The PDK used here is ASAP7 with modified .lib files: the timing, capacitance and power values were changed, while the .lef, .gds and wire RC files are unchanged. All results below are for the modified .lib, and differ from what the original PDK gives.

--- config.mk ---
export PLATFORM = asap7
export DESIGN_NAME = vsa_param_core
export DESIGN_NICKNAME = d
export VERILOG_FILES = /design/src/rtl/vsa_param_core.sv
export SDC_FILE = /design/constraint.sdc
export NUM_CORES = 1
export LEC_CHECK = 0
export BUFFER_PORTS_ARGS = -buffer_cell BUFx3_ASAP7_75t_R
export CAP_MARGIN = 10
export CORE_ASPECT_RATIO = 1.4
export CORE_MARGIN = 1
export CORE_UTILIZATION = 60
export CORNER = TC
export DETAILED_ROUTE_END_ITERATION = 10
export GPL_ROUTABILITY_DRIVEN = 1
export PLACE_DENSITY = 0.82
export SYNTH_ARGS = -nofsm -noshare
export SYNTH_HDL_FRONTEND = slang
export SYNTH_SLANG_ARGS = --single-unit
export TC_NLDM_LIB_FILES = /design/modified/asap7sc7p5t_AO_RVT_TT_nldm_211120.lib /design/modified/asap7sc7p5t_INVBUF_RVT_TT_nldm_220122.lib /design/modified/asap7sc7p5t_OA_RVT_TT_nldm_211120.lib /design/modified/asap7sc7p5t_SIMPLE_RVT_TT_nldm_211120.lib /design/modified/asap7sc7p5t_SEQ_RVT_TT_nldm_220123.lib
--- constraint.sdc ---
# times in ps, capacitances in fF
create_clock -name clock -period 315 [get_ports clock]
set_input_delay 31.5 -clock clock [delete_from_list [all_inputs] [get_ports clock]]
set_output_delay 31.5 -clock clock [all_outputs]
set_load 2 [all_outputs]
--- src/rtl/vsa_param_core.sv ---
// Parametrised multi-cycle VSA core: IF/ID/EX/MEM/WB with fetch and data wait states.
// Optional HALT instruction is enabled by defining VSA_HALT_EN.
module vsa_param_core #(
  parameter  int DW   = 5,
  parameter  int PCW  = 5,
  parameter  int RW   = 2,
  localparam int IW   = 6 + 3*RW,
  localparam int IMMW = 3 + RW
) (
  input  logic           clock,
  input  logic           reset,
  output logic [PCW-1:0] pc,
  output logic           inst_req,
  input  logic [IW-1:0]  instruction,
  input  logic           inst_valid,
  output logic [DW-1:0]  alu_out,
  input  logic [DW-1:0]  datain,
  output logic [DW-1:0]  dataout,
  output logic           rd,
  output logic           wr,
  input  logic           mem_ready,
  output logic [2:0]     state,
  output logic           halted
);

  typedef enum logic [2:0] {
    S_IF = 3'd0, S_ID = 3'd1, S_EX = 3'd2, S_MEM = 3'd3, S_WB = 3'd4, S_HALT = 3'd5
  } state_t;

  // R-format layout; I-format reuses src2 as dst and {dst,fun} as the immediate
  typedef struct packed {
    logic [2:0]    op;
    logic [RW-1:0] src1;
    logic [RW-1:0] src2;
    logic [RW-1:0] dst;
    logic [2:0]    fun;
  } inst_t;

  localparam logic [2:0] OP_LW   = 3'd0;
  localparam logic [2:0] OP_SW   = 3'd1;
  localparam logic [2:0] OP_BEQZ = 3'd2;
  localparam logic [2:0] OP_ALU  = 3'd3;
  localparam logic [2:0] OP_ADDI = 3'd4;
  localparam logic [2:0] OP_SUBI = 3'd5;
`ifdef VSA_HALT_EN
  localparam logic [2:0] OP_HALT = 3'd7;
`endif

  state_t          st;
  inst_t           ir;
  logic [PCW-1:0]  npc;
  logic [DW-1:0]   a, b, lmd;
  logic            cond;
  logic [DW-1:0]   rf [2**RW];

  logic [IMMW-1:0] imm;
  logic [DW-1:0]   immx, fres, exres, wdata;
  logic [PCW-1:0]  btgt;
  logic [RW-1:0]   waddr;
  logic            wen, is_mem;

  assign imm    = {ir.dst, ir.fun};
  assign immx   = DW'($signed(imm));
  assign btgt   = npc + (PCW'($signed(imm)) << 1);
  assign is_mem = (ir.op == OP_LW) || (ir.op == OP_SW);

  assign state    = st;
  assign inst_req = (st == S_IF);
  assign rd       = (st == S_MEM) && (ir.op == OP_LW);
  assign wr       = (st == S_MEM) && (ir.op == OP_SW);
  assign dataout  = b;
`ifdef VSA_HALT_EN
  assign halted   = (st == S_HALT);
`else
  assign halted   = 1'b0;
`endif

  always_comb begin
    case (ir.fun)
      3'd0: fres = a + b;
      3'd1: fres = a - b;
      3'd2: fres = a & b;
      3'd3: fres = a | b;
      3'd4: fres = a ^ b;
      3'd5: fres = ~a;
      3'd6: fres = {1'b0, a[DW-1:1]};
      3'd7: fres = {a[DW-1], a[DW-1:1]};
    endcase
  end

  always_comb begin
    exres = alu_out;
    case (ir.op)
      OP_LW, OP_SW, OP_ADDI: exres = a + immx;
      OP_SUBI:               exres = a - immx;
      OP_ALU:                exres = fres;
      OP_BEQZ:               exres = DW'(btgt);
      default:               exres = alu_out;
    endcase
  end

  always_comb begin
    wen   = 1'b0;
    waddr = ir.dst;
    wdata = alu_out;
    case (ir.op)
      OP_ALU:           wen = 1'b1;
      OP_ADDI, OP_SUBI: begin wen = 1'b1; waddr = ir.src2; end
      OP_LW:            begin wen = 1'b1; waddr = ir.src2; wdata = lmd; end
      default:          wen = 1'b0;
    endcase
  end

  always_ff @(posedge clock or posedge reset) begin
    if (reset) begin
      st      <= S_IF;
      pc      <= '0;
      npc     <= '0;
      ir      <= '0;
      a       <= '0;
      b       <= '0;
      alu_out <= '0;
      cond    <= 1'b0;
      lmd     <= '0;
      for (int i = 0; i < 2**RW; i++) rf[i] <= '0;
    end else begin
      case (st)
        S_IF: if (inst_valid) begin
          ir  <= instruction;
          npc <= pc + PCW'(2);
          st  <= S_ID;
        end
        S_ID: begin
          a  <= (ir.src1 == '0) ? '0 : rf[ir.src1];
          b  <= (ir.src2 == '0) ? '0 : rf[ir.src2];
          st <= S_EX;
        end
        S_EX: begin
          alu_out <= exres;
          if (ir.op == OP_BEQZ) cond <= (a == '0);
`ifdef VSA_HALT_EN
          st <= (ir.op == OP_HALT) ? S_HALT : S_MEM;
`else
          st <= S_MEM;
`endif
        end
        S_MEM: if (!is_mem || mem_ready) begin
          if (ir.op == OP_LW) lmd <= datain;
          pc <= (ir.op == OP_BEQZ && cond) ? PCW'(alu_out) : npc;
          st <= S_WB;
        end
        S_WB: begin
          // register 0 is hardwired, so its writes are simply dropped
          if (wen && waddr != '0) rf[waddr] <= wdata;
          st <= S_IF;
        end
        default: st <= st;
      endcase
    end
  end

endmodule

--- asap7_excerpts/config.mk ---
# Excerpt of asap7/config.mk
# The design's config.mk overrides what is set with ?=.
export DONT_USE_CELLS          = *x1p*_ASAP7* *xp*_ASAP7*
export DONT_USE_CELLS          += SDF* ICG*
export IO_PLACER_H             ?= M4
export IO_PLACER_V             ?= M5
export PLACE_DENSITY ?= 0.60
export MIN_ROUTING_LAYER       ?= M2
export MIN_CLK_ROUTING_LAYER   ?= M4
export MAX_ROUTING_LAYER       ?= M7
--- asap7_excerpts/tech.lef ---
# Excerpt of asap7/lef/asap7_tech_1x_201209.lef
LAYER M1
  TYPE ROUTING ;
  DIRECTION VERTICAL ;
  PITCH 0.036 ;
  WIDTH 0.018 ;
END M1
LAYER M2
  TYPE ROUTING ;
  DIRECTION HORIZONTAL ;
  WIDTH 0.018 ;
  PITCH 0.045 0.036 ;
END M2
LAYER M3
  TYPE ROUTING ;
  DIRECTION VERTICAL ;
  PITCH 0.036 ;
  WIDTH 0.018 ;
END M3
LAYER M4
  TYPE ROUTING ;
  DIRECTION HORIZONTAL ;
  PITCH 0.048 ;
  WIDTH 0.024 ;
END M4
LAYER M5
  TYPE ROUTING ;
  DIRECTION VERTICAL ;
  PITCH 0.048 ;
  WIDTH 0.024 ;
END M5
LAYER M6
  TYPE ROUTING ;
  DIRECTION HORIZONTAL ;
  PITCH 0.064 ;
  WIDTH 0.032 ;
END M6
LAYER M7
  TYPE ROUTING ;
  DIRECTION VERTICAL ;
  PITCH 0.064 ;
  WIDTH 0.032 ;
  TYPE ROUTING ;
  DIRECTION VERTICAL ;
END M7
# Excerpt of asap7/lef/asap7sc7p5t_28_R_1x_220121a.lef
SITE asap7sc7p5t
  CLASS CORE ;
  SIZE 0.054 BY 0.270 ;
END asap7sc7p5t
--- asap7_excerpts/setRC.tcl ---
# Excerpt of asap7/setRC.tcl
# Resistance in kohm and capacitance in fF, per um of wire. Final timing uses extracted values instead.
set_layer_rc -layer M2 -resistance 4.62311E-02 -capacitance 1.84542E-01
set_layer_rc -layer M3 -resistance 3.63251E-02 -capacitance 1.53955E-01
set_layer_rc -layer M4 -resistance 2.03083E-02 -capacitance 1.89434E-01
set_layer_rc -layer M5 -resistance 1.93005E-02 -capacitance 1.71593E-01
set_layer_rc -layer M6 -resistance 1.18619E-02 -capacitance 1.76146E-01
set_layer_rc -layer M7 -resistance 1.25311E-02 -capacitance 1.47030E-01
set_wire_rc -signal -resistance 3.23151E-02 -capacitance 1.73323E-01
set_wire_rc -clock -resistance 5.13971E-02 -capacitance 1.44549E-01
--- asap7_excerpts/modified/cells.lib ---
/* modified .lib (not the original values) */
/* An excerpt, not the whole library; the values are the modified ones that the flow read. It holds,
   for a selection of cell families, the type with the most total area after synthesis (run 1). It
   also covers part of the worst setup path after synthesis (run 1). Delay tables are given for some
   arcs of that path, cut to the rows and columns near its slews and loads. Where several tables fit
   an arc's edges, the slowest sets its delay; tables that set no delay on this path are left out.
   Further tables are examples, with their first few index points only. All files have the units and
   conditions of the first. Other cells, attributes and tables are omitted. */
/* /design/modified/asap7sc7p5t_AO_RVT_TT_nldm_211120.lib (modified) */
library (asap7sc7p5t_AO_RVT_TT_nldm_211120) {
  delay_model : table_lookup;
  capacitive_load_unit (1,ff);
  leakage_power_unit : "1pW";
  time_unit : "1ps";
  voltage_unit : "1V";
  nom_voltage : 0.7;
  lu_table_template (delay_template_7x7_x1) {
    variable_1 : input_net_transition;
    variable_2 : total_output_net_capacitance;
  }
  power_lut_template (power_template_7x7_x1) {
    variable_1 : input_transition_time;
    variable_2 : total_output_net_capacitance;
  }
  cell (AO21x1_ASAP7_75t_R) {
    area : 0.08748;
    leakage_power () {
      value : 185.639;
    }
    pin (Y) {
      direction : output;
      function : "(A1 * A2) + (B)";
      timing () {
        related_pin : "A2";
        timing_sense : positive_unate;
        timing_type : combinational;
        cell_rise (delay_template_7x7_x1) {
          index_1 ("10, 20");
          index_2 ("0.72, 1.44");
          values ( \
            "9.71448, 11.4606", \
            "11.2482, 12.988" \
          );
        }
      }
      internal_power () {
        related_pin : "B";
        when : "(!A1 * !A2)";
        rise_power (power_template_7x7_x1) {
          index_1 ("5, 10, 20");
          index_2 ("0.72, 1.44");
          values ( \
            "0.068729, 0.0714857", \
            "0.0659002, 0.0685012", \
            "0.0631285, 0.0653206" \
          );
        }
      }
    }
    pin (A1) {
      direction : input;
      capacitance : 0.633868;
      rise_capacitance : 0.633868;
      fall_capacitance : 0.624126;
    }
    pin (A2) {
      direction : input;
      capacitance : 0.649823;
      rise_capacitance : 0.649823;
      fall_capacitance : 0.649355;
    }
    pin (B) {
      direction : input;
      capacitance : 0.65064;
      rise_capacitance : 0.643541;
      fall_capacitance : 0.65064;
    }
  }
}
/* /design/modified/asap7sc7p5t_INVBUF_RVT_TT_nldm_220122.lib (modified) */
library (asap7sc7p5t_INVBUF_RVT_TT_nldm_211120) {
  lu_table_template (delay_template_7x7_x1) {
    variable_1 : input_net_transition;
    variable_2 : total_output_net_capacitance;
  }
  cell (BUFx2_ASAP7_75t_R) {
    area : 0.0729;
    leakage_power () {
      value : 223.739;
    }
    pin (Y) {
      direction : output;
      function : "A";
      timing () {
        related_pin : "A";
        timing_sense : positive_unate;
        timing_type : combinational;
        cell_rise (delay_template_7x7_x1) {
          index_1 ("40, 80, 160");
          index_2 ("5.76, 11.52, 23.04");
          values ( \
            "20.4176, 26.7723, 39.3224", \
            "24.5383, 30.9271, 43.5068", \
            "30.0834, 36.4874, 49.0805" \
          );
        }
      }
    }
    pin (A) {
      direction : input;
      capacitance : 0.566336;
      rise_capacitance : 0.566336;
      fall_capacitance : 0.566284;
    }
  }
  cell (INVx1_ASAP7_75t_R) {
    area : 0.04374;
    leakage_power () {
      value : 52.6936;
    }
    pin (Y) {
      direction : output;
      function : "!A";
      timing () {
        related_pin : "A";
        timing_sense : negative_unate;
        timing_type : combinational;
        cell_fall (delay_template_7x7_x1) {
          index_1 ("20, 40, 80");
          index_2 ("0.72, 1.44, 2.88, 5.76");
          values ( \
            "9.09549, 12.0369, 16.5615, 24.9273", \
            "11.9421, 16.0403, 22.1249, 31.5441", \
            "15.6218, 21.3461, 29.8769, 42.4282" \
          );
        }
      }
    }
    pin (A) {
      direction : input;
      capacitance : 0.706718;
      rise_capacitance : 0.706718;
      fall_capacitance : 0.706398;
    }
  }
}
/* /design/modified/asap7sc7p5t_OA_RVT_TT_nldm_211120.lib (modified) */
library (asap7sc7p5t_OA_RVT_TT_nldm_211120) {
  lu_table_template (delay_template_7x7_x1) {
    variable_1 : input_net_transition;
    variable_2 : total_output_net_capacitance;
  }
  power_lut_template (power_template_7x7_x1) {
    variable_1 : input_transition_time;
    variable_2 : total_output_net_capacitance;
  }
  cell (OA21x2_ASAP7_75t_R) {
    area : 0.10206;
    leakage_power () {
      value : 305.854;
    }
    pin (Y) {
      direction : output;
      function : "(A1 * B) + (A2 * B)";
      internal_power () {
        related_pin : "B";
        when : "(!A1 * A2)";
        rise_power (power_template_7x7_x1) {
          index_1 ("5, 10");
          index_2 ("1.44, 2.88");
          values ( \
            "0.137306, 0.143941", \
            "0.134378, 0.140814" \
          );
        }
      }
    }
    pin (A1) {
      direction : input;
      capacitance : 0.715542;
      rise_capacitance : 0.705817;
      fall_capacitance : 0.715542;
    }
    pin (A2) {
      direction : input;
      capacitance : 0.754509;
      rise_capacitance : 0.753262;
      fall_capacitance : 0.754509;
    }
    pin (B) {
      direction : input;
      capacitance : 0.738724;
      rise_capacitance : 0.738724;
      fall_capacitance : 0.728993;
    }
  }
  cell (OA22x2_ASAP7_75t_R) {
    area : 0.1458;
    pin (Y) {
      direction : output;
      function : "(A1 * B1) + (A1 * B2) + (A2 * B1) + (A2 * B2)";
      timing () {
        related_pin : "B2";
        timing_sense : positive_unate;
        timing_type : combinational;
        when : "(A1 * !A2 * !B1)";
        cell_rise (delay_template_7x7_x1) {
          index_1 ("5, 10, 20");
          index_2 ("1.44, 2.88");
          values ( \
            "17.3129, 20.2341", \
            "18.2769, 21.1913", \
            "20.1315, 23.0325" \
          );
        }
      }
    }
    pin (A1) {
      direction : input;
      capacitance : 0.705933;
      rise_capacitance : 0.697344;
      fall_capacitance : 0.705933;
    }
    pin (A2) {
      direction : input;
      capacitance : 0.755763;
      rise_capacitance : 0.755763;
      fall_capacitance : 0.755007;
    }
    pin (B1) {
      direction : input;
      capacitance : 0.645196;
      rise_capacitance : 0.645093;
      fall_capacitance : 0.645196;
    }
    pin (B2) {
      direction : input;
      capacitance : 0.71551;
      rise_capacitance : 0.71551;
      fall_capacitance : 0.706741;
    }
  }
}
/* /design/modified/asap7sc7p5t_SIMPLE_RVT_TT_nldm_211120.lib (modified) */
library (asap7sc7p5t_SIMPLE_RVT_TT_nldm_211120) {
  lu_table_template (delay_template_7x7_x1) {
    variable_1 : input_net_transition;
    variable_2 : total_output_net_capacitance;
  }
  cell (AND2x2_ASAP7_75t_R) {
    area : 0.08748;
    leakage_power () {
      value : 265.121;
    }
    pin (Y) {
      direction : output;
      function : "(A * B)";
      timing () {
        related_pin : "B";
        timing_sense : positive_unate;
        timing_type : combinational;
        cell_rise (delay_template_7x7_x1) {
          index_1 ("20, 40");
          index_2 ("1.44, 2.88, 5.76, 11.52");
          values ( \
            "16.1404, 18.5382, 22.7519, 30.6256", \
            "19.5544, 22.0108, 26.273, 34.1186" \
          );
        }
      }
    }
    pin (A) {
      direction : input;
      capacitance : 0.555825;
      rise_capacitance : 0.555825;
      fall_capacitance : 0.540618;
    }
    pin (B) {
      direction : input;
      capacitance : 0.60527;
      rise_capacitance : 0.604929;
      fall_capacitance : 0.60527;
    }
  }
  cell (FAx1_ASAP7_75t_R) {
    area : 0.20412;
    leakage_power () {
      value : 375.575;
    }
    pin (CON) {
      direction : output;
      function : "(!A * !B) + (!A * !CI) + (!B * !CI)";
      timing () {
        related_pin : "CI";
        timing_sense : negative_unate;
        timing_type : combinational;
        when : "(!A * B)";
        cell_rise (delay_template_7x7_x1) {
          index_1 ("5, 10");
          index_2 ("0.72, 1.44, 2.88, 5.76");
          values ( \
            "10.7469, 14.1281, 20.7523, 33.8739", \
            "11.6419, 15.009, 21.6387, 34.8833" \
          );
        }
      }
    }
    pin (SN) {
      direction : output;
      function : "(A * B * !CI) + (A * !B * CI) + (!A * B * CI) + (!A * !B * !CI)";
    }
    pin (A) {
      direction : input;
      capacitance : 2.101;
      rise_capacitance : 2.09678;
      fall_capacitance : 2.101;
    }
    pin (B) {
      direction : input;
      capacitance : 2.29622;
      rise_capacitance : 2.29524;
      fall_capacitance : 2.29622;
    }
    pin (CI) {
      direction : input;
      capacitance : 1.71863;
      rise_capacitance : 1.71614;
      fall_capacitance : 1.71863;
    }
  }
  cell (NAND2x1_ASAP7_75t_R) {
    area : 0.08748;
    leakage_power () {
      value : 174.26;
    }
    pin (Y) {
      direction : output;
      function : "(!A) + (!B)";
      timing () {
        related_pin : "A";
        timing_sense : negative_unate;
        timing_type : combinational;
        cell_rise (delay_template_7x7_x1) {
          index_1 ("5, 10");
          index_2 ("0.72, 1.44");
          values ( \
            "7.67905, 9.87256", \
            "8.94845, 11.214" \
          );
        }
      }
    }
    pin (A) {
      direction : input;
      capacitance : 1.23773;
      rise_capacitance : 1.23773;
      fall_capacitance : 1.19246;
    }
    pin (B) {
      direction : input;
      capacitance : 1.23791;
      rise_capacitance : 1.23605;
      fall_capacitance : 1.23791;
    }
  }
  cell (NOR2x1_ASAP7_75t_R) {
    area : 0.08748;
    leakage_power () {
      value : 148.534;
    }
    pin (Y) {
      direction : output;
      function : "(!A * !B)";
      timing () {
        related_pin : "B";
        timing_sense : negative_unate;
        timing_type : combinational;
        cell_rise (delay_template_7x7_x1) {
          index_1 ("10, 20");
          index_2 ("0.72, 1.44");
          values ( \
            "7.67363, 10.0562", \
            "9.69954, 12.5019" \
          );
        }
      }
    }
    pin (A) {
      direction : input;
      capacitance : 1.06144;
      rise_capacitance : 1.02157;
      fall_capacitance : 1.06144;
    }
    pin (B) {
      direction : input;
      capacitance : 1.07821;
      rise_capacitance : 1.07821;
      fall_capacitance : 1.07559;
    }
  }
  cell (OR3x1_ASAP7_75t_R) {
    area : 0.08748;
    leakage_power () {
      value : 102.738;
    }
    pin (Y) {
      direction : output;
      function : "(A) + (B) + (C)";
      timing () {
        related_pin : "A";
        timing_sense : positive_unate;
        timing_type : combinational;
        cell_rise (delay_template_7x7_x1) {
          index_1 ("5, 10");
          index_2 ("0.72, 1.44, 2.88");
          values ( \
            "10.6438, 13.092, 17.7446", \
            "11.9843, 14.4279, 19.0878" \
          );
        }
      }
    }
    pin (A) {
      direction : input;
      capacitance : 0.67432;
      rise_capacitance : 0.67432;
      fall_capacitance : 0.67193;
    }
    pin (B) {
      direction : input;
      capacitance : 0.630491;
      rise_capacitance : 0.617587;
      fall_capacitance : 0.630491;
    }
    pin (C) {
      direction : input;
      capacitance : 0.630817;
      rise_capacitance : 0.616709;
      fall_capacitance : 0.630817;
    }
  }
  cell (TIEHIx1_ASAP7_75t_R) {
    area : 0.04374;
    leakage_power () {
      value : 1.49938;
    }
    pin (H) {
      direction : output;
      function : "1";
    }
  }
  cell (XNOR2x2_ASAP7_75t_R) {
    area : 0.16038;
    leakage_power () {
      value : 328.786;
    }
    pin (Y) {
      direction : output;
      function : "(A * B) + (!A * !B)";
      timing () {
        related_pin : "B";
        timing_sense : negative_unate;
        timing_type : combinational;
        when : "!A";
        cell_fall (delay_template_7x7_x1) {
          index_1 ("5, 10");
          index_2 ("1.44, 2.88");
          values ( \
            "22.8668, 25.3151", \
            "23.8608, 26.2865" \
          );
        }
      }
    }
    pin (A) {
      direction : input;
      capacitance : 0.84621;
      rise_capacitance : 0.842502;
      fall_capacitance : 0.84621;
    }
    pin (B) {
      direction : input;
      capacitance : 0.818103;
      rise_capacitance : 0.818103;
      fall_capacitance : 0.72712;
    }
  }
}
/* /design/modified/asap7sc7p5t_SEQ_RVT_TT_nldm_220123.lib (modified) */
library (asap7sc7p5t_SEQ_RVT_TT_nldm_220123) {
  lu_table_template (delay_template_7x7) {
    variable_1 : input_net_transition;
    variable_2 : total_output_net_capacitance;
  }
  power_lut_template (passive_power_template_7x1) {
    variable_1 : input_transition_time;
  }
  cell (DFFASRHQNx1_ASAP7_75t_R) {
    area : 0.37908;
    leakage_power () {
      value : 605.966;
    }
    pin (QN) {
      direction : output;
      function : "IQN";
      timing () {
        related_pin : "CLK";
        timing_sense : non_unate;
        timing_type : rising_edge;
        cell_rise (delay_template_7x7) {
          index_1 ("5, 10");
          index_2 ("5.76, 11.52");
          values ( \
            "44.3009, 57.8967", \
            "45.2695, 58.8655" \
          );
        }
      }
    }
    pin (CLK) {
      direction : input;
      capacitance : 0.481415;
      rise_capacitance : 0.481415;
      fall_capacitance : 0.47954;
      internal_power () {
        when : "(!D * !RESETN * !SETN * !QN)";
        rise_power (passive_power_template_7x1) {
          index_1 ("5, 10");
          values ( \
            "0.250993, 0.248262" \
          );
        }
      }
    }
    pin (D) {
      direction : input;
      capacitance : 0.584146;
      rise_capacitance : 0.584146;
      fall_capacitance : 0.581105;
    }
    pin (RESETN) {
      direction : input;
      capacitance : 0.769382;
      rise_capacitance : 0.769382;
      fall_capacitance : 0.766817;
    }
    pin (SETN) {
      direction : input;
      capacitance : 1.12263;
      rise_capacitance : 1.12033;
      fall_capacitance : 1.12263;
    }
    ff (IQN,IQNN) {
      clear : "!SETN";
      clocked_on : "CLK";
      next_state : "!D";
      preset : "!RESETN";
    }
  }
}
Results with the modified .lib:
* Cells and area after synthesis (run 1), for the excerpt's cell types
Cells by type:
- DFFASRHQNx1 | count 61, area of all instances 23.124 µm²
- OA21x2 | count 43, area of all instances 4.389 µm²
- AO21x1 | count 45, area of all instances 3.937 µm²
- NAND2x1 | count 37, area of all instances 3.237 µm²
- OR3x1 | count 26, area of all instances 2.274 µm²
- AND2x2 | count 24, area of all instances 2.100 µm²
- XNOR2x2 | count 13, area of all instances 2.085 µm²
- BUFx2 | count 27, area of all instances 1.968 µm²
- INVx1 | count 35, area of all instances 1.531 µm²
- NOR2x1 | count 17, area of all instances 1.487 µm²
- FAx1 | count 6, area of all instances 1.225 µm²
- OA22x2 | count 2, area of all instances 0.292 µm²
- TIEHIx1 | count 1, area of all instances 0.044 µm²
- types not in the excerpt (27) | count 119, area of all instances 14.172 µm²
- all cells | count 456, area of all instances 61.863 µm²

* Worst setup path after synthesis (run 1), arc by arc
OpenSTA, ideal clock, no wires.
Launch: kind register to register, launch clock arrival 0.0 ps
Arcs:
- DFFASRHQNx1 | pins CLK->QN, edges rise->rise, input slew 0.0 ps, load capacitance 8.01 fF, arc delay 48.6 ps
- BUFx2 | pins A->Y, edges rise->rise, input slew 45.7 ps, load capacitance 7.56 fF, arc delay 23.0 ps
- AND2x2 | pins B->Y, edges rise->rise, input slew 20.5 ps, load capacitance 3.15 fF, arc delay 19.0 ps
- AO21x1 | pins A2->Y, edges rise->rise, input slew 13.1 ps, load capacitance 0.82 fF, arc delay 10.4 ps
- XNOR2x2 | pins B->Y, edges rise->fall, input slew 6.6 ps, load capacitance 1.72 fF, arc delay 23.6 ps
- FAx1 | pins CI->CON, edges fall->rise, input slew 8.7 ps, load capacitance 1.99 fF, arc delay 17.3 ps
- INVx1 | pins A->Y, edges rise->fall, input slew 31.6 ps, load capacitance 1.72 fF, arc delay 15.4 ps
- FAx1 | pins CI->SN, edges fall->fall, input slew 17.1 ps, load capacitance 0.63 fF, arc delay 22.2 ps
- OA211x2 | pins A1->Y, edges fall->fall, input slew 16.0 ps, load capacitance 0.50 fF, arc delay 25.1 ps
- OA211x2 | pins B->Y, edges fall->fall, input slew 9.8 ps, load capacitance 1.08 fF, arc delay 28.2 ps
- NOR2x1 | pins B->Y, edges fall->rise, input slew 11.3 ps, load capacitance 0.72 fF, arc delay 7.9 ps
- OA22x2 | pins B2->Y, edges rise->rise, input slew 11.4 ps, load capacitance 0.58 fF, arc delay 16.8 ps
End of the path: arrival 257.7 ps, data required time 304.6 ps, slack 46.9 ps

Results with the modified .lib:
==> results of run 1 <==
## critical path: stages (launching register included)
cell,delay (ps)
DFFASRHQNx1,60
INVx1,24
OR3x1,43
AO21x1,20
OR3x1,54
NAND2x1,18
OA21x2,18
## cells in the mapped netlist (3+ instances only)
library cell	n
INVx1	35
INVx2	8
AND3x1	15
XNOR2x2	13
OA211x2	20
AND4x1	4
AOI22x1	3
XOR2x2	6
DFFASRHQNx1	61
NAND2x1	37
OR3x1	26
AO21x1	45
NAND3x1	3
BUFx2	27
AND2x2	24
AOI21x1	21
NOR2x1	17
FAx1	6
OAI21x1	3
OA21x2	43
OR2x2	5
AO221x1	7
## power breakdown
group | switching [uW] | internal (uW)
combinational | 636 | 461
sequential | 215 | 378
clock | 86.1 | 55.3
## path summary, 6_finish.rpt
check	startpoint	end	slack (ps)
worst max-delay path	ir[11]	rf[4]	62
worst min-delay path	instruction[3]	imm[3]	15
min in group asynchronous	reset	lmd[3]	34
worst min register to register	alu_out[0]	alu_out[0]	34
worst max register to register	ir[11]	rf[4]	62
max in group asynchronous	reset	alu_out[2]	218
## cell type report
cell class,instances,area share [%]
Tap cell,88,3.67
Sequential cell,61,33.1
Multi-Input combinational cell,317,48.4
Clock buffer,11,1.67
Tie cell,62,3.88
Timing Repair Buffer,47,5.88
Clock inverter,5,0.438
Inverter,44,3.00
## state kept, by name (all words and copies together), names as in the netlist
register	flops
rf	15
npc	5
a	5
alu_out	5
imm	5
ir	7
state	3
dataout	5
cond	1
pc	5
lmd	5
## logic make-up after synthesis
family | count (synthesis)
AND/OR/NAND/NOR | 136
flip-flops | 61
buffers and inverters | 76
AO/OA/AOI/OAI | 152
adder cells (fa/ha/maj) | 8
other | 2
XOR/XNOR | 21
## routing by layer
| metal | part of all wire, % | routed length (um) |
|---|---|---|
| M5 | 2.4 | 31 |
| M3 | 56 | 715 |
| M6 | 0 | 0 |
| M7 | 0 | 0 |
| M2 | 31 | 392 |
| M4 | 11 | 139 |
## stage by stage
stage	hold slack, ps	setup slack, ps	total power (uW)	area, sq um	util, %
after detailed placement	33.9	71.0	1680	68.5	67.6
after floorplan	32.1	46.9	1550	64.5	-
final	15.1	62.2	1830	70.0	69.0
after global routing	13.1	58.3	1890	70.0	69.0
after global placement	33.9	73.9	1660	68.5	67.6
after CTS	15.1	67.7	1820	70.0	69.0
==> metrics.md, run 1 <==
| Metric | Value |
|---|---|
| FF-to-FF path depth | `6` |
| Mapped Cells | `456` |
| Leading area contributor after synthesis | `DFFASRHQNx1` |
| Antenna Cells | `0` |
| Setup Fix Bufs, Post-CTS | `0` |
| F_max | `3960 MHz` |
| CP max FO | `12` |
| GR Layer Usage M3 | `24.2%` |
| Layer with the highest usage | `M3` |
| M4 Use GR | `2.36%` |
| Maxcap violations | `0` |
| Final hold viol count | `0` |
| Crit share post-route | `80.2%` |
| Unrepaired setup endpoints after global routing | `false` |
| Synth Flop Type | `DFFASRHQNx1` |
| Power per cell area | `26200 nW/um^2` |
| Largest net degree at the start of global routing | `39` |
| Final min period | `253 ps` |
| CTS Sinks | `61` |
| M2 Use GR | `22.4%` |
| CP required | `337 ps` |
| Share of cells above drive strength 1 | `35.6%` |
| Compound-gate portion of the synthesized area | `26.8%` |
| First-pass GRT wire length | `2.01 mm` |
| Die area | `148 sq um` |
| Reg area | `23.1 sq um` |
| Via density | `7.06` |
| Final wirelength | `1.28 mm` |
| Post-Syn Area | `61.9 sq um` |
| Routability Congestion | `0.581` |
| Multi-input gate area | `33.9 sq um` |
| Maximum VDD drop | `0.00602 V` |
| Number of global-route vias before repair | `4138` |
| Hold bufs inserted after CTS | `0` |
| Asr flop ratio synth | `100%` |
| CTS tree | `built` |
| Worst Setup Start Kind | `flop` |
| Fin. max-slew vios | `0` |
| Iter 0 DRT Violations | `118` |
| Largest family of logic cells by synthesized area | `compound AO/OA/AOI/OAI gates` |
| Yosys cell types | `40` |
| Mean Syn Cell Area | `0.136 sq um` |
| Site Rows | `44` |
| Starting density of the core | `61.0%` |
| Slew @ Worst Pin | `166 ps` |
| Reg clk slew, reported paths | `13 ps` |
| Drt drc | `0` |
| Cts repair resizes | `0` |
| PortBufs | `41` |
| Most frequent cells in the layout | `DFFASRHQNx1 (61), TIEHIx1 (61), BUFx3 (47)` |
| Status | `finished, final reports clean` |
| Share of the synthesized area in the top cell type | `37.4%` |
| Drt first pass iters | `4` |
| Post-DR wirelength/cell | `2.01 um` |
| Final Setup Violations | `0` |
| Hold Path Depth | `2` |
| Area Overhead vs Synth | `13.1%` |
| Total GRT Usage | `10.8%` |
| Worst endpoint data arrival time | `275 ps` |
| Placed cells | `619` |
| Core Region | `101 sq um` |
| Post-route ant nets | `0` |
| Via count | `4485` |
| Critical path class | `reg2reg` |
| H-tree levels | `3` |
| Grt ovf | `0` |
| Post-synthesis sequential area ratio | `37.4%` |
| Worst Setup End Kind | `flop` |
| Layout net count | `569` |
| Post-synthesis adder-cell area fraction | `2.40%` |
| Setup TNS | `0 ps` |
| Worst-skew pair later-pin latency | `33 ps` |
| Hpwl dp | `981 um` |
| CTS max path bufs | `2` |
| Final setup skew | `2.50 ps` |
| Top post-synthesis cells by area | `DFFASRHQNx1 (37%), OA21x2 (7.1%), AO21x1 (6.4%)` |
| TritonCTS Buffers | `9` |
| Simple-gate share of the synthesized area | `20.0%` |
| Die Height | `14.0 um` |
| Leakage Power | `0.0790 uW` |
| #FFs+latches synth | `61` |
| Post-Layout Cell Count | `635` |
| Relative slew margins | `48.3%` |
| I/O pin count | `43` |
| Chip width | `10.6 um` |
| Fillers | `583` |
| XOR/XNOR share of the synthesized area | `5.49%` |
| HP Class | `in2reg` |
| Clock Tree Root | `BUFx4` |
| Synth warn | `1` |
(Power assumes the default switching activity.)
==> run 2: changes to the inputs <==
==> constraint.sdc (replaced) <==
# times in ps, capacitances in fF
create_clock -name clock -period 240 [get_ports clock]
set_input_delay 24 -clock clock [delete_from_list [all_inputs] [get_ports clock]]
set_output_delay 24 -clock clock [all_outputs]
set_load 2 [all_outputs]
Results with the modified .lib:
==> run 2 against run 1 <==
Effect of this change: wire length hardly changed; via count up 1.1%; register-to-register slack worse by 57 ps; non-clock buffer count rose by 21; total power rose by 38%; combinational power grew 44%; cell count up 3.3%; cell area grew 3.7%; sequential power rose by 18%.
==> metrics.md, run 2 (synthesized netlist as in run 1, its figures left out) <==
| Metric | Value |
|---|---|
| CTS Sinks | `61 (unchanged)` |
| Die Height | `14.0 um (unchanged)` |
| Site Rows | `44 (unchanged)` |
| Core Region | `101 sq um (unchanged)` |
| Final hold viol count | `0 (unchanged)` |
| Unrepaired setup endpoints after global routing | `false (unchanged)` |
| Drt drc | `0 (unchanged)` |
| CTS max path bufs | `2 (unchanged)` |
| TritonCTS Buffers | `9 (unchanged)` |
| CP max FO | `3 (was 12)` |
| Drt first pass iters | `4 (unchanged)` |
| Placed cells | `640 (was 619)` |
| F_max | `4260 MHz (was 3960 MHz)` |
| Routability Congestion | `0.571 (was 0.581)` |
| Hpwl dp | `1.00 mm (was 981 um)` |
| Chip width | `10.6 um (unchanged)` |
| Clock Tree Root | `BUFx4 (unchanged)` |
| H-tree levels | `3 (unchanged)` |
| Final min period | `235 ps (was 253 ps)` |
| Worst Setup End Kind | `flop (unchanged)` |
| Fin. max-slew vios | `0 (unchanged)` |
| HP Class | `in2reg (unchanged)` |
| Fillers | `529 (was 583)` |
| Grt ovf | `0 (unchanged)` |
| Leakage Power | `0.0857 uW (was 0.0790 uW)` |
| Crit share post-route | `97.9% (was 80.2%)` |
| Via count | `4535 (was 4485)` |
| Hold_sp | `datain[0] (was instruction[3])` |
| Post-route ant nets | `0 (unchanged)` |
| CP required | `265 ps (was 337 ps)` |
| Setup TNS | `0 ps (unchanged)` |
| Reg2Reg Setup Slack | `5 ps (was 62 ps)` |
| Starting density of the core | `61.0% (unchanged)` |
| First-pass GRT wire length | `2.08 mm (was 2.01 mm)` |
| Most frequent cells in the layout | `BUFx3 (67), DFFASRHQNx1 (61), TIEHIx1 (61) (was DFFASRHQNx1 (61), TIEHIx1 (61), BUFx3 (47))` |
| CTS tree | `built (unchanged)` |
| Hold Path Depth | `2 (unchanged)` |
| Final Setup Violations | `0 (unchanged)` |
| I/O pin count | `43 (unchanged)` |
| Die area | `148 sq um (unchanged)` |
| Final wirelength | `1.28 mm (about the same)` |
| Reg clk slew, reported paths | `13 ps (about the same)` |
| Share of cells above drive strength 1 | `38.0% (was 35.6%)` |
| Number of global-route vias before repair | `4251 (was 4138)` |
| Commonest non-fill, non-tap cell in the layout | `BUFx3` |
| Largest net degree at the start of global routing | `28 (was 39)` |
| Worst R2R Start | `imm[1] (was ir[11])` |
| Worst endpoint data arrival time | `260 ps (was 275 ps)` |
| Post-Layout Cell Count | `656 (was 635)` |
| Antenna Cells | `0 (unchanged)` |
| Registers with the most flip-flops | `rf x15, ir x7 (unchanged)` |
| Max reg flops | `15 (unchanged)` |
| Post-DR wirelength/cell | `1.95 um (was 2.01 um)` |
| Worst Setup Start Kind | `flop (unchanged)` |
| Worst r2r dst | `alu_out[2] (was rf[4])` |
| PortBufs | `41 (unchanged)` |
| Area Overhead vs Synth | `17.3% (was 13.1%)` |
| Total GRT Usage | `11.0% (was 10.8%)` |
| Via density | `6.91 (was 7.06)` |
| Layout net count | `590 (was 569)` |
| Relative slew margins | `64.4% (was 48.3%)` |
| Critical path class | `reg2reg (unchanged)` |
| Cts repair resizes | `0 (unchanged)` |
| Power per cell area | `34800 nW/um^2 (was 26200 nW/um^2)` |
| Hold Path End | `lmd[0] (was imm[3])` |
| FF-to-FF path depth | `10 (was 6)` |
| Maxcap violations | `0 (unchanged)` |
| Status | `finished, final reports clean (unchanged)` |
| Worst-skew pair later-pin latency | `34 ps (was 33 ps)` |
| Reg with most FFs | `rf (unchanged)` |
| Iter 0 DRT Violations | `128 (was 118)` |
| Hold bufs inserted after CTS | `0 (unchanged)` |
| Maximum VDD drop | `0.00878 V (was 0.00602 V)` |
| Setup Fix Bufs, Post-CTS | `0 (unchanged)` |
| Slew @ Worst Pin | `114 ps (was 166 ps)` |
| Final setup skew | `2.40 ps (was 2.50 ps)` |
-- run 2: area by class of cell --
cell class / instances / area, sq um / share of cell area, %
clock buffer: 13 / 1.91 / 2.63
clock inverter: 3 / 0.219 / 0.301
inverter: 44 / 2.10 / 2.89
multi-input combinational: 317 / 33.9 / 46.8
sequential: 61 / 23.1 / 31.9
tap: 88 / 2.57 / 3.54
tie: 62 / 2.71 / 3.74
timing repair buffer: 68 / 6.01 / 8.28
-- run 2: worst max path at each step --
stage / depth (start not counted) / start / to
global route: 10 / imm[1] / alu_out[2]
finish: 10 / imm[1] / alu_out[2]
global placement: 10 / imm[1] / alu_out[2]
floorplan: 11 / imm[1] / alu_out[2]
detailed placement: 10 / imm[1] / alu_out[2]
CTS: 10 / imm[1] / alu_out[2]
-- run 2: through the flow --
| stage | total power [uW] | setup slack (ps) | utilization, % | cell area, sq um | hold WS [ps] |
|---|---|---|---|---|---|
| after floorplan | 2040 | -17.5 | - | 64.6 | 32.1 |
| after global placement | 2240 | 11.8 | 69.5 | 70.4 | 35.8 |
| after detailed placement | 2270 | 7.20 | 69.5 | 70.4 | 37.0 |
| after CTS | 2510 | 6.06 | 71.6 | 72.6 | 6.74 |
| after global routing | 2610 | 0.300 | 71.6 | 72.6 | 5.58 |
| final | 2520 | 5.16 | 71.6 | 72.6 | 6.91 |
-- run 2: critical path, stage by stage (launching register included) --
cell and delay, ps:
DFFASRHQNx1 35, AND2x4 16, AO21x1 10, XNOR2x2 24
FAx1 19, INVx1 16, FAx1 24, OA211x2 26
OA211x2 29, NOR2x1 8, OA22x2 17
-- run 2: per-layer routing --
layer | up-vias | track usage, % | wire, um
M1 | 1693 | - | -
M2 | 2531 | 23.2 | 417
M3 | 282 | 24.2 | 705
M4 | 29 | 2.83 | 117
M5 | 0 | 3.01 | 38
M6 | 0 | 0 | 0
M7 | - | 0 | 0
-- run 2: power by group --
group          total (uW)  internal, uW  switching, uW
combinational        1580           652            928
sequential            697           496            201
clock                 246           125            121
==> run 3: changes to the inputs <==
--- a/config.mk
+++ b/config.mk
@@ -5,14 +5,15 @@
 export SDC_FILE = /design/constraint.sdc
 export NUM_CORES = 1
 export LEC_CHECK = 0
-export BUFFER_PORTS_ARGS = -buffer_cell BUFx3_ASAP7_75t_R
 export CAP_MARGIN = 10
 export CORE_ASPECT_RATIO = 1.4
 export CORE_MARGIN = 1
-export CORE_UTILIZATION = 60
+export CORE_UTILIZATION = 64
 export CORNER = TC
 export DETAILED_ROUTE_END_ITERATION = 10
+export DONT_BUFFER_PORTS = 1
 export GPL_ROUTABILITY_DRIVEN = 1
+export HOLD_SLACK_MARGIN = 15.0
 export PLACE_DENSITY = 0.82
 export SYNTH_ARGS = -nofsm -noshare
 export SYNTH_HDL_FRONTEND = slang
Results with the modified .lib:
==> run 3 against run 2 <==
Effect of this change: non-clock buffer count is 3 lower; combinational power is essentially flat; fmax grew 0.36%; flip-flop and latch count unchanged.
==> metrics.md, run 3 (synthesized netlist as in run 1, its figures left out) <==
| Metric | Value |
|---|---|
| Worst Setup Start Kind | `flop (unchanged)` |
| Seq pwr share | `28.0% (was 27.6%)` |
| Antenna Cells | `0 (unchanged)` |
| Worst Setup End Kind | `flop (unchanged)` |
| Power per cell area | `34700 nW/um^2 (was 34800 nW/um^2)` |
| Final setup skew | `2.59 ps (was 2.40 ps)` |
| Worst R2R Start | `imm[2] (was imm[1])` |
| First-pass GRT wire length | `2.09 mm (was 2.08 mm)` |
| Iter 0 DRT Violations | `135 (was 128)` |
| Die area | `141 sq um (was 148 sq um)` |
| Starting density of the core | `66.0% (was 61.0%)` |
| Drt first pass iters | `4 (unchanged)` |
| Post-DR wirelength/cell | `2.03 um (was 1.95 um)` |
| Via count | `4610 (was 4535)` |
| Fin util | `75.9% (was 71.6%)` |
| Layout net count | `587 (was 590)` |
| Setup slack after layout | `6.01 ps (was 5.16 ps)` |
| Final wirelength | `1.32 mm (was 1.28 mm)` |
| Fin. max-slew vios | `0 (unchanged)` |
| Crit share post-route | `97.5% (was 97.9%)` |
| P_sw | `1250 uW (about the same)` |
| Post-Layout Cell Count | `649 (was 656)` |
| Status | `finished, final reports clean (unchanged)` |
| CP max FO | `3 (unchanged)` |
| Unrepaired setup endpoints after global routing | `false (unchanged)` |
| Site Rows | `42 (was 44)` |
| Routability Congestion | `0.577 (was 0.571)` |
| Internal Power | `1220 uW (was 1270 uW)` |
| Reg clk slew, reported paths | `12 ps (was 13 ps)` |
| Reg2Reg Setup Slack | `6 ps (was 5 ps)` |
| Post-route ant nets | `0 (unchanged)` |
| CTS Sinks | `61 (unchanged)` |
| Reg with most FFs | `rf (unchanged)` |
| Worst endpoint data arrival time | `256 ps (was 260 ps)` |
| Drt drc | `0 (unchanged)` |
| CTS tree | `built (unchanged)` |
| TritonCTS Buffers | `9 (unchanged)` |
| Max reg flops | `15 (unchanged)` |
| Clk pwr share | `7.9% (was 9.7%)` |
| F_max | `4270 MHz (was 4260 MHz)` |
| Combinational power share | `64.1% (was 62.6%)` |
| I/O pin count | `43 (unchanged)` |
| Critical path class | `reg2reg (unchanged)` |
| Largest net degree at the start of global routing | `34 (was 28)` |
| Tot Pwr | `2470 uW (was 2520 uW)` |
| Via density | `7.10 (was 6.91)` |
| Hpwl dp | `987 um (was 1.00 mm)` |
| Worst-skew pair later-pin latency | `33 ps (was 34 ps)` |
| Grt ovf | `0 (unchanged)` |
| Number of global-route vias before repair | `4207 (was 4251)` |
| Sw frac | `50.5% (was 49.5%)` |
| HP Class | `in2reg (unchanged)` |
| Critical path origin | `imm[2] (was imm[1])` |
| Worst r2r dst | `alu_out[2] (unchanged)` |
| Setup Fix Bufs, Post-CTS | `0 (unchanged)` |
| Share of cells above drive strength 1 | `37.7% (was 38.0%)` |
| WHS | `17.4 ps (was 6.91 ps)` |
| Core Region | `93.7 sq um (was 101 sq um)` |
| Final hold viol count | `0 (unchanged)` |
| Final Setup Violations | `0 (unchanged)` |
| Pre-CTS WS | `8.28 ps (was 7.20 ps)` |
| CP required | `262 ps (was 265 ps)` |
| PortBufs | `0 (was 41)` |
| Clock Tree Root | `BUFx4 (unchanged)` |
| Most frequent cells in the layout | `DFFASRHQNx1 (61), TIEHIx1 (61), AO21x1 (45) (was BUFx3 (67), DFFASRHQNx1 (61), TIEHIx1 (61))` |
| FF-to-FF path depth | `10 (unchanged)` |
| Die Height | `13.6 um (was 14.0 um)` |
| Maximum VDD drop | `0.0116 V (was 0.00878 V)` |
| Relative slew margins | `60.8% (was 64.4%)` |
| Final min period | `234 ps (was 235 ps)` |
| Leakage Power | `0.0807 uW (was 0.0857 uW)` |
| Chip width | `10.3 um (was 10.6 um)` |
| H-tree levels | `3 (unchanged)` |
| Registers with the most flip-flops | `rf x15, ir x7 (unchanged)` |
| Total GRT Usage | `11.9% (was 11.0%)` |
| Slew @ Worst Pin | `125 ps (was 114 ps)` |
| CTS max path bufs | `2 (unchanged)` |
| Maxcap violations | `0 (unchanged)` |
| Placed cells | `595 (was 640)` |
| Worst Setup EP | `alu_out[2] (unchanged)` |
| Area Overhead vs Synth | `14.9% (was 17.3%)` |
[run 3: per-layer routing]
metal / wire [um] / GRT usage [%]
M2: 407 / 23.9
M3: 729 / 27.1
M4: 141 / 3.22
M5: 38 / 3.23
M6: 0 / 0
M7: 0 / 0
[run 3: power by group through the flow]
stage	registers, uW	clock network, uW	logic [uW]
after floorplan	635	0	1400
after global placement	692	0	1490
after detailed placement	695	0	1510
after CTS	691	196	1570
after global routing	705	206	1650
final	693	195	1580
[run 3: repair_timing]
action | 4_1_cts | 5_1_grt
gates resized for setup | 0 | 0
hold buffers | 38 | 0
hold endpoints to repair | 24 | 0
[run 3: how the worst min path moves through the flow]
stage	startpoint	to	slack, ps	depth (start not counted)
after global placement	inst_valid	state[0]	34	2
after detailed placement	inst_valid	state[0]	35	2
after floorplan	alu_out[0]	alu_out[0]	32	1
after global routing	instruction[8]	ir[8]	16	3
final	datain[3]	lmd[3]	17	3
after CTS	datain[0]	lmd[0]	17	3
[run 3: final cells by class]
type | count | area (sq um)
Clock buffer | 12 | 1.34
Clock inverter | 4 | 0.262
Fill cell | 490 | 22.6
Inverter | 44 | 2.10
Multi-Input combinational cell | 317 | 33.9
Sequential cell | 61 | 23.1
Tap cell | 84 | 2.45
Tie cell | 62 | 2.71
Timing Repair Buffer | 65 | 5.19
[run 3: per-stage QoR]
step	cell area, sq um	setup TNS, ps
finish	71.1	0
global route	71.1	0
CTS	71.1	0
detailed placement	66.7	0
global placement	66.7	0
floorplan	64.6	-17.5
[run 3: worst max-delay path, cell delays in order, from the launching register on]
cell         delay [ps]
DFFASRHQNx1          35
AND2x4               16
AO21x1               10
XNOR2x2              24
FAx1                 18
INVx1                16
FAx1                 24
OA211x2              26
OA211x2              29
NOR2x1                8
OA22x2               17
